### config.mk
export PLATFORM = ihp-sg13g2
export DESIGN_NAME = riscv_lsu_flat
export DESIGN_NICKNAME = d
export VERILOG_FILES = /design/src/rtl/riscv_lsu_if.sv /design/src/rtl/riscv_lsu.sv /design/src/flat_wrapper.sv
export SDC_FILE = /design/constraint.sdc
export NUM_CORES = 1
export LEC_CHECK = 0
export BUFFER_PORTS_ARGS = -buffer_cell sg13g2_buf_2
export CORE_MARGIN = 22
export CORE_UTILIZATION = 52
export CTS_CLUSTER_SIZE = 7
export DETAILED_ROUTE_END_ITERATION = 16
export HOLD_SLACK_MARGIN = 0.08
export PLACE_DENSITY = 0.85
export SLEW_MARGIN = 20
export SYNTH_ARGS = -nofsm -noshare
export SYNTH_HDL_FRONTEND = slang
export SYNTH_SLANG_ARGS = --single-unit
### constraint.sdc
create_clock -name i_clk -period 1.42 [get_ports i_clk]
set_input_delay 0.142 -clock i_clk [delete_from_list [all_inputs] [get_ports i_clk]]
set_output_delay 0.142 -clock i_clk [all_outputs]
set_load 0.02 [all_outputs]
### src/rtl/riscv_lsu_if.sv
// rtl/riscv_lsu_if.sv - core request/response and data-memory signals of the load/store unit
interface riscv_lsu_if #(
  parameter int P_DATA_WIDTH      = 32,
  parameter int P_DMEM_ADDR_WIDTH = 8
);
  logic                         i_req_valid;
  logic                         i_req_we;
  logic [2:0]                   i_req_funct3;
  logic [31:0]                  i_req_addr;
  logic [P_DATA_WIDTH-1:0]      i_req_wdata;
  logic [4:0]                   i_req_rd;
  logic                         o_busy;
  logic                         o_rsp_valid;
  logic [P_DATA_WIDTH-1:0]      o_rsp_rdata;
  logic [4:0]                   o_rsp_rd;
  logic                         o_misaligned;
  logic                         o_timeout;
  logic                         o_dmem_req;
  logic                         o_dmem_we;
  logic [P_DATA_WIDTH/8-1:0]    o_dmem_be;
  logic [P_DMEM_ADDR_WIDTH-1:0] o_dmem_addr;
  logic [P_DATA_WIDTH-1:0]      o_dmem_wdata;
  logic                         i_dmem_ready;
  logic [P_DATA_WIDTH-1:0]      i_dmem_rdata;

  modport slave (
    input  i_req_valid, i_req_we, i_req_funct3, i_req_addr, i_req_wdata, i_req_rd,
    input  i_dmem_ready, i_dmem_rdata,
    output o_busy, o_rsp_valid, o_rsp_rdata, o_rsp_rd, o_misaligned, o_timeout,
    output o_dmem_req, o_dmem_we, o_dmem_be, o_dmem_addr, o_dmem_wdata
  );

  modport master (
    output i_req_valid, i_req_we, i_req_funct3, i_req_addr, i_req_wdata, i_req_rd,
    output i_dmem_ready, i_dmem_rdata,
    input  o_busy, o_rsp_valid, o_rsp_rdata, o_rsp_rd, o_misaligned, o_timeout,
    input  o_dmem_req, o_dmem_we, o_dmem_be, o_dmem_addr, o_dmem_wdata
  );
endinterface

### src/rtl/riscv_lsu.sv
// rtl/riscv_lsu.sv - RV32 load/store unit with handshaked variable-latency data-memory port
module riscv_lsu #(
  parameter int P_DATA_WIDTH      = 32,
  parameter int P_DMEM_ADDR_WIDTH = 8,
  parameter int P_TIMEOUT         = 255
) (
  input logic        i_clk,
  input logic        i_rst_n,
  riscv_lsu_if.slave bus
);
  localparam int LP_CW = (P_TIMEOUT > 1) ? $clog2(P_TIMEOUT + 1) : 1;

  typedef enum logic {S_IDLE, S_REQ} state_e;

  state_e                       state_q, state_d;
  logic [LP_CW-1:0]             cnt_q, cnt_d;
  logic [2:0]                   funct3_q, funct3_d;
  logic [1:0]                   off_q, off_d;
  logic [4:0]                   rd_q, rd_d;
  logic                         dmem_req_q, dmem_req_d;
  logic                         dmem_we_q, dmem_we_d;
  logic [3:0]                   dmem_be_q, dmem_be_d;
  logic [P_DMEM_ADDR_WIDTH-1:0] dmem_addr_q, dmem_addr_d;
  logic [P_DATA_WIDTH-1:0]      dmem_wdata_q, dmem_wdata_d;
  logic                         rsp_valid_q, rsp_valid_d;
  logic [P_DATA_WIDTH-1:0]      rsp_rdata_q, rsp_rdata_d;
  logic [4:0]                   rsp_rd_q, rsp_rd_d;
  logic                         misaligned_q, misaligned_d;
  logic                         timeout_q, timeout_d;

  logic                         req_illegal;
  logic                         req_misal;
  logic [1:0]                   req_off;
  logic [3:0]                   req_be;
  logic [P_DATA_WIDTH-1:0]      req_wdata;
  logic                         unused_addr_hi;

  assign unused_addr_hi = ^bus.i_req_addr[31:P_DMEM_ADDR_WIDTH+2];

  // Lane select then extend; for word accesses the offset is always zero.
  function automatic logic [31:0] load_ext(input logic [2:0] f3, input logic [1:0] off,
                                           input logic [31:0] w);
    logic [31:0] sh;
    sh = w >> {off, 3'b000};
    case (f3)
      3'b000:  return {{24{sh[7]}}, sh[7:0]};
      3'b100:  return {24'b0, sh[7:0]};
      3'b001:  return {{16{sh[15]}}, sh[15:0]};
      3'b101:  return {16'b0, sh[15:0]};
      default: return sh;
    endcase
  endfunction

  always_comb begin
    req_off = bus.i_req_addr[1:0];
    if (bus.i_req_we) begin
      req_illegal = (bus.i_req_funct3 > 3'd2);
    end else begin
      req_illegal = (bus.i_req_funct3[1:0] == 2'b11) || (bus.i_req_funct3 == 3'b110);
    end
    req_misal = ((bus.i_req_funct3[1:0] == 2'b01) && req_off[0]) ||
                ((bus.i_req_funct3[1:0] == 2'b10) && (req_off != 2'b00));
    case (bus.i_req_funct3[1:0])
      2'b00: begin
        req_be    = 4'b0001 << req_off;
        req_wdata = {4{bus.i_req_wdata[7:0]}};
      end
      2'b01: begin
        req_be    = req_off[1] ? 4'b1100 : 4'b0011;
        req_wdata = {2{bus.i_req_wdata[15:0]}};
      end
      default: begin
        req_be    = 4'b1111;
        req_wdata = bus.i_req_wdata;
      end
    endcase
  end

  always_comb begin
    state_d      = state_q;
    cnt_d        = cnt_q;
    funct3_d     = funct3_q;
    off_d        = off_q;
    rd_d         = rd_q;
    dmem_req_d   = dmem_req_q;
    dmem_we_d    = dmem_we_q;
    dmem_be_d    = dmem_be_q;
    dmem_addr_d  = dmem_addr_q;
    dmem_wdata_d = dmem_wdata_q;
    rsp_valid_d  = 1'b0;
    rsp_rdata_d  = '0;
    rsp_rd_d     = 5'd0;
    misaligned_d = 1'b0;
    timeout_d    = 1'b0;
    case (state_q)
      S_IDLE: begin
        if (bus.i_req_valid) begin
          if (req_illegal || req_misal) begin
            rsp_valid_d  = 1'b1;
            misaligned_d = 1'b1;
          end else begin
            state_d      = S_REQ;
            cnt_d        = '0;
            funct3_d     = bus.i_req_funct3;
            off_d        = req_off;
            rd_d         = bus.i_req_rd;
            dmem_req_d   = 1'b1;
            dmem_we_d    = bus.i_req_we;
            dmem_be_d    = req_be;
            dmem_addr_d  = bus.i_req_addr[P_DMEM_ADDR_WIDTH+1:2];
            dmem_wdata_d = req_wdata;
          end
        end
      end
      S_REQ: begin
        // Ready is checked first so a completion in the last allowed cycle is not a timeout.
        if (bus.i_dmem_ready) begin
          state_d     = S_IDLE;
          dmem_req_d  = 1'b0;
          rsp_valid_d = 1'b1;
          if (!dmem_we_q) begin
            rsp_rdata_d = load_ext(funct3_q, off_q, bus.i_dmem_rdata);
            rsp_rd_d    = rd_q;
          end
        end else if ((P_TIMEOUT != 0) && (cnt_q == LP_CW'(P_TIMEOUT - 1))) begin
          state_d     = S_IDLE;
          dmem_req_d  = 1'b0;
          rsp_valid_d = 1'b1;
          timeout_d   = 1'b1;
        end else begin
          cnt_d = cnt_q + LP_CW'(1);
        end
      end
      default: state_d = S_IDLE;
    endcase
  end

  always_ff @(posedge i_clk) begin
    if (!i_rst_n) begin
      state_q      <= S_IDLE;
      cnt_q        <= '0;
      funct3_q     <= 3'd0;
      off_q        <= 2'd0;
      rd_q         <= 5'd0;
      dmem_req_q   <= 1'b0;
      dmem_we_q    <= 1'b0;
      dmem_be_q    <= 4'd0;
      dmem_addr_q  <= '0;
      dmem_wdata_q <= '0;
      rsp_valid_q  <= 1'b0;
      rsp_rdata_q  <= '0;
      rsp_rd_q     <= 5'd0;
      misaligned_q <= 1'b0;
      timeout_q    <= 1'b0;
    end else begin
      state_q      <= state_d;
      cnt_q        <= cnt_d;
      funct3_q     <= funct3_d;
      off_q        <= off_d;
      rd_q         <= rd_d;
      dmem_req_q   <= dmem_req_d;
      dmem_we_q    <= dmem_we_d;
      dmem_be_q    <= dmem_be_d;
      dmem_addr_q  <= dmem_addr_d;
      dmem_wdata_q <= dmem_wdata_d;
      rsp_valid_q  <= rsp_valid_d;
      rsp_rdata_q  <= rsp_rdata_d;
      rsp_rd_q     <= rsp_rd_d;
      misaligned_q <= misaligned_d;
      timeout_q    <= timeout_d;
    end
  end

  assign bus.o_busy       = (state_q == S_REQ);
  assign bus.o_rsp_valid  = rsp_valid_q;
  assign bus.o_rsp_rdata  = rsp_rdata_q;
  assign bus.o_rsp_rd     = rsp_rd_q;
  assign bus.o_misaligned = misaligned_q;
  assign bus.o_timeout    = timeout_q;
  assign bus.o_dmem_req   = dmem_req_q;
  assign bus.o_dmem_we    = dmem_we_q;
  assign bus.o_dmem_be    = dmem_be_q;
  assign bus.o_dmem_addr  = dmem_addr_q;
  assign bus.o_dmem_wdata = dmem_wdata_q;
endmodule

### src/flat_wrapper.sv
// flat-port wrapper written by rule: the top's interface ports become plain ports
module riscv_lsu_flat 
#(
  parameter int P_DATA_WIDTH      = 32,
  parameter int P_DMEM_ADDR_WIDTH = 8,
  parameter int P_TIMEOUT         = 255
)
  (i_clk, i_rst_n, bus_i_req_valid, bus_i_req_we, bus_i_req_funct3, bus_i_req_addr, bus_i_req_wdata, bus_i_req_rd, bus_i_dmem_ready, bus_i_dmem_rdata, bus_o_busy, bus_o_rsp_valid, bus_o_rsp_rdata, bus_o_rsp_rd, bus_o_misaligned, bus_o_timeout, bus_o_dmem_req, bus_o_dmem_we, bus_o_dmem_be, bus_o_dmem_addr, bus_o_dmem_wdata);
  riscv_lsu_if #(.P_DATA_WIDTH(P_DATA_WIDTH), .P_DMEM_ADDR_WIDTH(P_DMEM_ADDR_WIDTH)) bus_i ();
  input logic i_clk;
  input logic i_rst_n;
  input wire logic [$bits(bus_i.i_req_valid)-1:0] bus_i_req_valid;
  input wire logic [$bits(bus_i.i_req_we)-1:0] bus_i_req_we;
  input wire logic [$bits(bus_i.i_req_funct3)-1:0] bus_i_req_funct3;
  input wire logic [$bits(bus_i.i_req_addr)-1:0] bus_i_req_addr;
  input wire logic [$bits(bus_i.i_req_wdata)-1:0] bus_i_req_wdata;
  input wire logic [$bits(bus_i.i_req_rd)-1:0] bus_i_req_rd;
  input wire logic [$bits(bus_i.i_dmem_ready)-1:0] bus_i_dmem_ready;
  input wire logic [$bits(bus_i.i_dmem_rdata)-1:0] bus_i_dmem_rdata;
  output wire logic [$bits(bus_i.o_busy)-1:0] bus_o_busy;
  output wire logic [$bits(bus_i.o_rsp_valid)-1:0] bus_o_rsp_valid;
  output wire logic [$bits(bus_i.o_rsp_rdata)-1:0] bus_o_rsp_rdata;
  output wire logic [$bits(bus_i.o_rsp_rd)-1:0] bus_o_rsp_rd;
  output wire logic [$bits(bus_i.o_misaligned)-1:0] bus_o_misaligned;
  output wire logic [$bits(bus_i.o_timeout)-1:0] bus_o_timeout;
  output wire logic [$bits(bus_i.o_dmem_req)-1:0] bus_o_dmem_req;
  output wire logic [$bits(bus_i.o_dmem_we)-1:0] bus_o_dmem_we;
  output wire logic [$bits(bus_i.o_dmem_be)-1:0] bus_o_dmem_be;
  output wire logic [$bits(bus_i.o_dmem_addr)-1:0] bus_o_dmem_addr;
  output wire logic [$bits(bus_i.o_dmem_wdata)-1:0] bus_o_dmem_wdata;
  assign bus_i.i_req_valid = bus_i_req_valid;
  assign bus_i.i_req_we = bus_i_req_we;
  assign bus_i.i_req_funct3 = bus_i_req_funct3;
  assign bus_i.i_req_addr = bus_i_req_addr;
  assign bus_i.i_req_wdata = bus_i_req_wdata;
  assign bus_i.i_req_rd = bus_i_req_rd;
  assign bus_i.i_dmem_ready = bus_i_dmem_ready;
  assign bus_i.i_dmem_rdata = bus_i_dmem_rdata;
  assign bus_o_busy = bus_i.o_busy;
  assign bus_o_rsp_valid = bus_i.o_rsp_valid;
  assign bus_o_rsp_rdata = bus_i.o_rsp_rdata;
  assign bus_o_rsp_rd = bus_i.o_rsp_rd;
  assign bus_o_misaligned = bus_i.o_misaligned;
  assign bus_o_timeout = bus_i.o_timeout;
  assign bus_o_dmem_req = bus_i.o_dmem_req;
  assign bus_o_dmem_we = bus_i.o_dmem_we;
  assign bus_o_dmem_be = bus_i.o_dmem_be;
  assign bus_o_dmem_addr = bus_i.o_dmem_addr;
  assign bus_o_dmem_wdata = bus_i.o_dmem_wdata;
  riscv_lsu #(.P_DATA_WIDTH(P_DATA_WIDTH), .P_DMEM_ADDR_WIDTH(P_DMEM_ADDR_WIDTH), .P_TIMEOUT(P_TIMEOUT)) u_core (.i_clk(i_clk), .i_rst_n(i_rst_n), .bus(bus_i));
endmodule
==> results of run 1 <==
## registers in the layout (all words and copies together) (netlist names), 2 cells and up
signal	flops
u_core.bus.o_dmem_wdata	32
u_core.bus.o_rsp_rdata	32
u_core.bus.o_dmem_addr	8
u_core.cnt_q	8
u_core.bus.o_rsp_rd	5
u_core.rd_q	5
u_core.bus.o_dmem_be	4
u_core.funct3_q	3
u_core.off_q	2
## critical path, stage by stage
cell           delay [ns]
dlygate4sd3_1        0.38
buf_2                0.09
a221oi_1             0.19
o21ai_1              0.14
buf_1                0.11
buf_2                0.11
buf_1                0.14
nor2b_1              0.10
nor3_1               0.13
## metrics by stage
step | setup slack (ns) | std cells | hold slack, ns
6_report | 0.07132 | 889 | 0.1048
5_1_grt | 0.003607 | 889 | 0.08785
4_1_cts | 0.09988 | 886 | 0.08003
3_5_place_dp | 0.1177 | 824 | 0.2670
3_3_place_gp | 0.2002 | 824 | 0.2658
2_1_floorplan | 0.3444 | 638 | 0.2465
## synth_stat cells
library cell and number:
nand3_1 28, nand4_1 6, or3_1 3, nand2b_1 11, xnor2_1 1, and3_1 4, tiehi 1, nand2_1 42
buf_4 3, a22oi_1 8, nor2_1 38, a221oi_1 7, mux4_1 2, nor2b_1 25, or4_1 2, nand2_2 1
and2_1 20, nor2b_2 1, dfrbpq_1 105, nor4_2 2, nand3b_1 5, o21ai_1 15, nor3_1 28, mux2_1 59
a21o_1 16, and4_1 3, inv_1 9, or2_1 2, inv_2 1, buf_1 23, a21oi_1 37, nor4_1 3
nor3_2 1, buf_8 7, buf_2 15
## layout make-up
cell class                 instances  area share
timing repair buffer             275      0.2065
clock inverter                     7    0.002897
clock buffer                      17     0.02979
tie                              105     0.05793
multi-input combinational        370      0.3076
sequential                       105      0.3910
inverter                          10    0.004276
## where the power goes
part	total [W]	switching [W]	internal, W
registers	0.00415	0.0000351	0.00412
clock network	0.00159	0.000722	0.000866
logic	0.000733	0.000382	0.000351
## routing by layer
layer   global-route usage  share of wire  up-vias
Metal5                   0              0        -
Metal4           0.0006854          0.032        0
Metal3              0.1540           0.44      156
Metal2              0.2506           0.52     2295
Metal1                   -              -     2534
## logic make-up after synthesis
group           share of synthesized area
mux                                0.1174
compound gates                    0.08841
flops                              0.5268
other cells                     0.0007432
simple gates                       0.2070
xor+xnor                         0.001486
buf+inv                           0.05816
## what timing repair did
action,4_1_cts,5_1_grt
setup buffers,0,2
endpoints found under the setup margin,0,1
hold endpoints to repair,39,1
hold buffers,38,1
## worst paths after layout
check | slack (ns) | from | endpoint
worst max-delay path | 0.07 | bus_i_req_we | u_core.bus.o_dmem_wdata[23]
worst min-delay path | 0.10 | bus_i_req_wdata[29] | u_core.bus.o_dmem_wdata[29]
worst max register to register | 0.10 | u_core.off_q[0] | u_core.bus.o_rsp_rdata[6]
worst min register to register | 0.28 | u_core.rd_q[0] | u_core.bus.o_rsp_rd[0]
==> results_dict.tcl, run 1 <==
set metrics [dict create \
    status "finished, violations left" \
    violations "fanout limit" \
    avgSynthCellArea_sq_um 18.29 \
    antenna_found_initial 0 \
    final_cell_area_sq_um 13150 \
    final-setup-viol-count 0 \
    row_count 36 \
    syn_to_final_growth_pct 34.71 \
    grt_pass1_wl_um 36840 \
    final_nets 993 \
    synth_cell_types 35 \
    final_util 0.7066 \
    ys_ff_latch 105 \
    powerDensity_nw_per_um2 492.3 \
    wl_metal4_um 771 \
    fill_cells 831 \
    wl_metal2_um 12730 \
    layout-drive-gt1-share 0.2317 \
    grt_pass1_vias 5123 \
    grtUsageTotal 0.09846 \
    cts_max_level 4 \
    seq_area_frac_synth 0.5268 \
    synth.top_cell.area_share 0.5268 \
    first_pass_iters 4 \
    rsz0062_at_grt "no" \
    gp_congestion 0.6174 \
    clock_sinks 105 \
    p_total_w 0.006476 \
    r2r_cells 6 \
    cp_max_fo 7 \
    hold_path_class "in -> reg" \
    drv_slew 0 \
    cts_made_buffers 17 \
    drc 0 \
    seq_area_sq_um 5144 \
    critical_path_class "in -> reg" \
    floorplan.initialDensity 0.5246 \
    max_freq_mhz 741.5 \
    synthTopCellsByArea "dfrbpq_1, mux2_1, a21oi_1, nand2_1, nor2_1" \
    core_sq_um 18620 \
    min_period_ns 1.349 \
    maxSlewHeadroom 0.8241 \
    grt-ovfl-total 0 \
    via_per_inst 5.607 \
    synth_largest_area_cell "dfrbpq_1" \
    num_vias 4985 \
    final_cell_mix "buf_2, dfrbpq_1, tiehi, mux2_1, buf_1" \
    wl_per_cell_um 27.30 \
    wl_metal3_um 10770 \
    worst_slew_pin_slew_ns 0.4410 \
    final.setup.tns_ns 0 \
    postRouteAntennaNets 0 \
    multi_input_area_sq_um 4046 \
    well_tap_count 0 \
    routed_wl_um 24270 \
    final_common_cell "buf_2" \
    antenna_cells 0 \
    ctsResizeCount 0 \
    synthCells 534 \
    clock_latency_ns 0.34 \
    end_kind "flip-flop" \
    worstPathArrival_ns 1.54 \
    dp_hpwl_um 18760 \
    cts_tree "done" \
    die_h_um 181.0 \
    synth_area_sq_um 9765 \
    post_dp_cell_area_sq_um 12070 \
    fin_crit_sh 0.9498 \
    maxCapViolCount 0 \
    drv_fanout 1 \
    die_w_um 181.0 \
    drt_iter0_markers 357 \
    p_leak_nw 434.7 \
    grt_max_degree 17 \
    hold-path-cell-count 4 \
    clockBufferDepth 2 \
    ys.warnings.count 1 \
    ir_drop_mv 9.413 \
    hold_viol 0 \
    clk_pin_slew_worst_paths_ns 0.04 \
    skew_ns 0.009684 \
    cp-start-kind "input pin" \
    worstPathRequired_ns 1.61 \
    root_buffer "buf_4" \
    portBuffers 173 \
    dieArea_sq_um 32770 \
    io_pins 196 \
]
No activity file was read; power rests on OpenSTA's default activity.
==> run 2, diff against run 1 <==
--- a/config.mk
+++ b/config.mk
@@ -7,11 +7,12 @@
 export LEC_CHECK = 0
 export BUFFER_PORTS_ARGS = -buffer_cell sg13g2_buf_2
 export CORE_MARGIN = 22
-export CORE_UTILIZATION = 52
+export CORE_UTILIZATION = 53
+export CTS_BUF_LIST = sg13g2_buf_8
 export CTS_CLUSTER_SIZE = 7
 export DETAILED_ROUTE_END_ITERATION = 16
 export HOLD_SLACK_MARGIN = 0.08
-export PLACE_DENSITY = 0.85
+export PLACE_DENSITY = 0.87
 export SLEW_MARGIN = 20
 export SYNTH_ARGS = -nofsm -noshare
 export SYNTH_HDL_FRONTEND = slang
==> results_dict.tcl, run 2 (synthesis results as in run 1) <==
set metrics [dict create \
    final_cell_mix "buf_2, dfrbpq_1, tiehi, mux2_1, buf_1" \
    worstPathArrival_ns 1.41 \
    final_nets 952 \
    syn_to_final_growth_pct 28.13 \
    drv_slew 0 \
    die_h_um 179.7 \
    clockBufferDepth 2 \
    core_sq_um 17910 \
    well_tap_count 0 \
    worstPathRequired_ns 1.54 \
    hold_viol 0 \
    maxSlewHeadroom 0.8594 \
    cp_num_buf_inv 2 \
    io_pins 196 \
    dp.cells 820 \
    use_metal3 0.1430 \
    critical_path_class "reg -> reg" \
    cts_setup_buffers 0 \
    antenna_found_initial 0 \
    drv_fanout 1 \
    p_leak_nw 415.3 \
    worstPathCellList "buf_2, buf_1, mux2_1, a22oi_1, o21ai_1, and2_1" \
    cp-start-kind "flip-flop" \
    dieArea_sq_um 32300 \
    dp_hpwl_um 18600 \
    max_freq_mhz 772.7 \
    first_pass_iters 4 \
    cts_tree "done" \
    gp_congestion 0.5907 \
    cts_max_level 4 \
    grt_max_degree 17 \
    drc 0 \
    grt-ovfl-total 0 \
    grt_use_metal4 0.001857 \
    status "finished, violations left" \
    path_delay_family "buffers and inverters" \
    antenna_cells 0 \
    ctsResizeCount 0 \
    grt_pass1_wl_um 33900 \
    skew_ns 0.006524 \
    ir_drop_mv 6.928 \
    cts_made_buffers 17 \
    clock_latency_ns 0.23 \
    die_w_um 179.7 \
    violations "fanout limit" \
    final_cells 848 \
    final-setup-viol-count 0 \
    maxCapViolCount 0 \
    num_vias 4656 \
    seq_area_sq_um 5144 \
    end_kind "flip-flop" \
    rsz0062_at_grt "no" \
    portBuffers 173 \
    grtUsagemetal2 0.2411 \
    multi_input_area_sq_um 4046 \
    drt_iter0_markers 257 \
    floorplan.initialDensity 0.5453 \
    routed_wl_um 22390 \
    p_total_w 0.006429 \
    via_per_inst 5.491 \
    worst_slew_pin_slew_ns 0.3525 \
    fill_cells 833 \
    fin_crit_sh 0.9114 \
    wl_per_cell_um 26.40 \
    layout-drive-gt1-share 0.2417 \
    clock_sinks 105 \
    postRouteAntennaNets 0 \
    hold_path_class "in -> reg" \
    powerDensity_nw_per_um2 513.9 \
    cp_max_fo 8 \
    row_count 35 \
    grt_pass1_vias 4911 \
    cp_slowest_cell "dfrbpq_1" \
    hold_buffers 2 \
    grt_busiest_layer "Metal2" \
    grtUsageTotal 0.09359 \
    min_period_ns 1.294 \
    max_stage_delay_ns 0.28 \
    clk_pin_slew_worst_paths_ns 0.03 \
    final.setup.tns_ns 0 \
    root_buffer "buf_8" \
    final_common_cell "buf_2" \
]
==> run 2: final cells by class <==
class                   instances  area share
multi-input cells             370      0.3234
repair buffers                234      0.1650
clock inverters                 7    0.003045
inverters                      10    0.004495
clock buffers                  17     0.03205
flip-flops and latches        105      0.4111
tie cells                     105     0.06090
==> run 2: per-layer routing <==
layer   wire length, um  vias to the layer above
Metal1                -                     2450
Metal2            11880                     2097
Metal3             9918                      109
Metal4              595                        0
Metal5                0                        -
==> run 2: power by group <==
| part | internal, W | switching [W] |
|---|---|---|
| logic | 0.000292 | 0.000361 |
| clock network | 0.000888 | 0.000730 |
| registers | 0.00412 | 0.0000335 |
==> run 2: per-stage QoR <==
step | area [sq um] | setup WS, ns | hold WS [ns] | utilization
2_1_floorplan | 10520 | 0.3444 | 0.2465 | -
3_3_place_gp | 12010 | 0.1776 | 0.2687 | 0.6705
3_5_place_dp | 12010 | 0.09264 | 0.2673 | 0.6705
4_1_cts | 12480 | 0.1395 | 0.08089 | 0.6969
5_1_grt | 12510 | 0.03988 | 0.08517 | 0.6987
6_report | 12510 | 0.1259 | 0.09052 | 0.6987
==> run 2: path summary, 6_finish.rpt <==
| kind | startpoint | endpoint | slack [ns] | depth (start not counted) |
|---|---|---|---|---|
| worst min-delay path | bus_i_req_addr[6] | u_core.bus.o_dmem_addr[4] | 0.09 | 3 |
| worst max register to register | u_core.off_q[0] | u_core.bus.o_rsp_rdata[11] | 0.13 | 6 |
| worst max-delay path | u_core.off_q[0] | u_core.bus.o_rsp_rdata[11] | 0.13 | 6 |
| worst min register to register | u_core.rd_q[4] | u_core.bus.o_rsp_rd[4] | 0.27 | 1 |
==> run 2: worst register-to-register path: cells and delay by family (launching register included) <==
family | cells | stage delay [ns]
AO/OA/AOI/OAI | 2 | 0.21
buffers and inverters | 2 | 0.39
flip-flops | 1 | 0.28
multiplexers | 1 | 0.21
AND/OR/NAND/NOR | 1 | 0.09
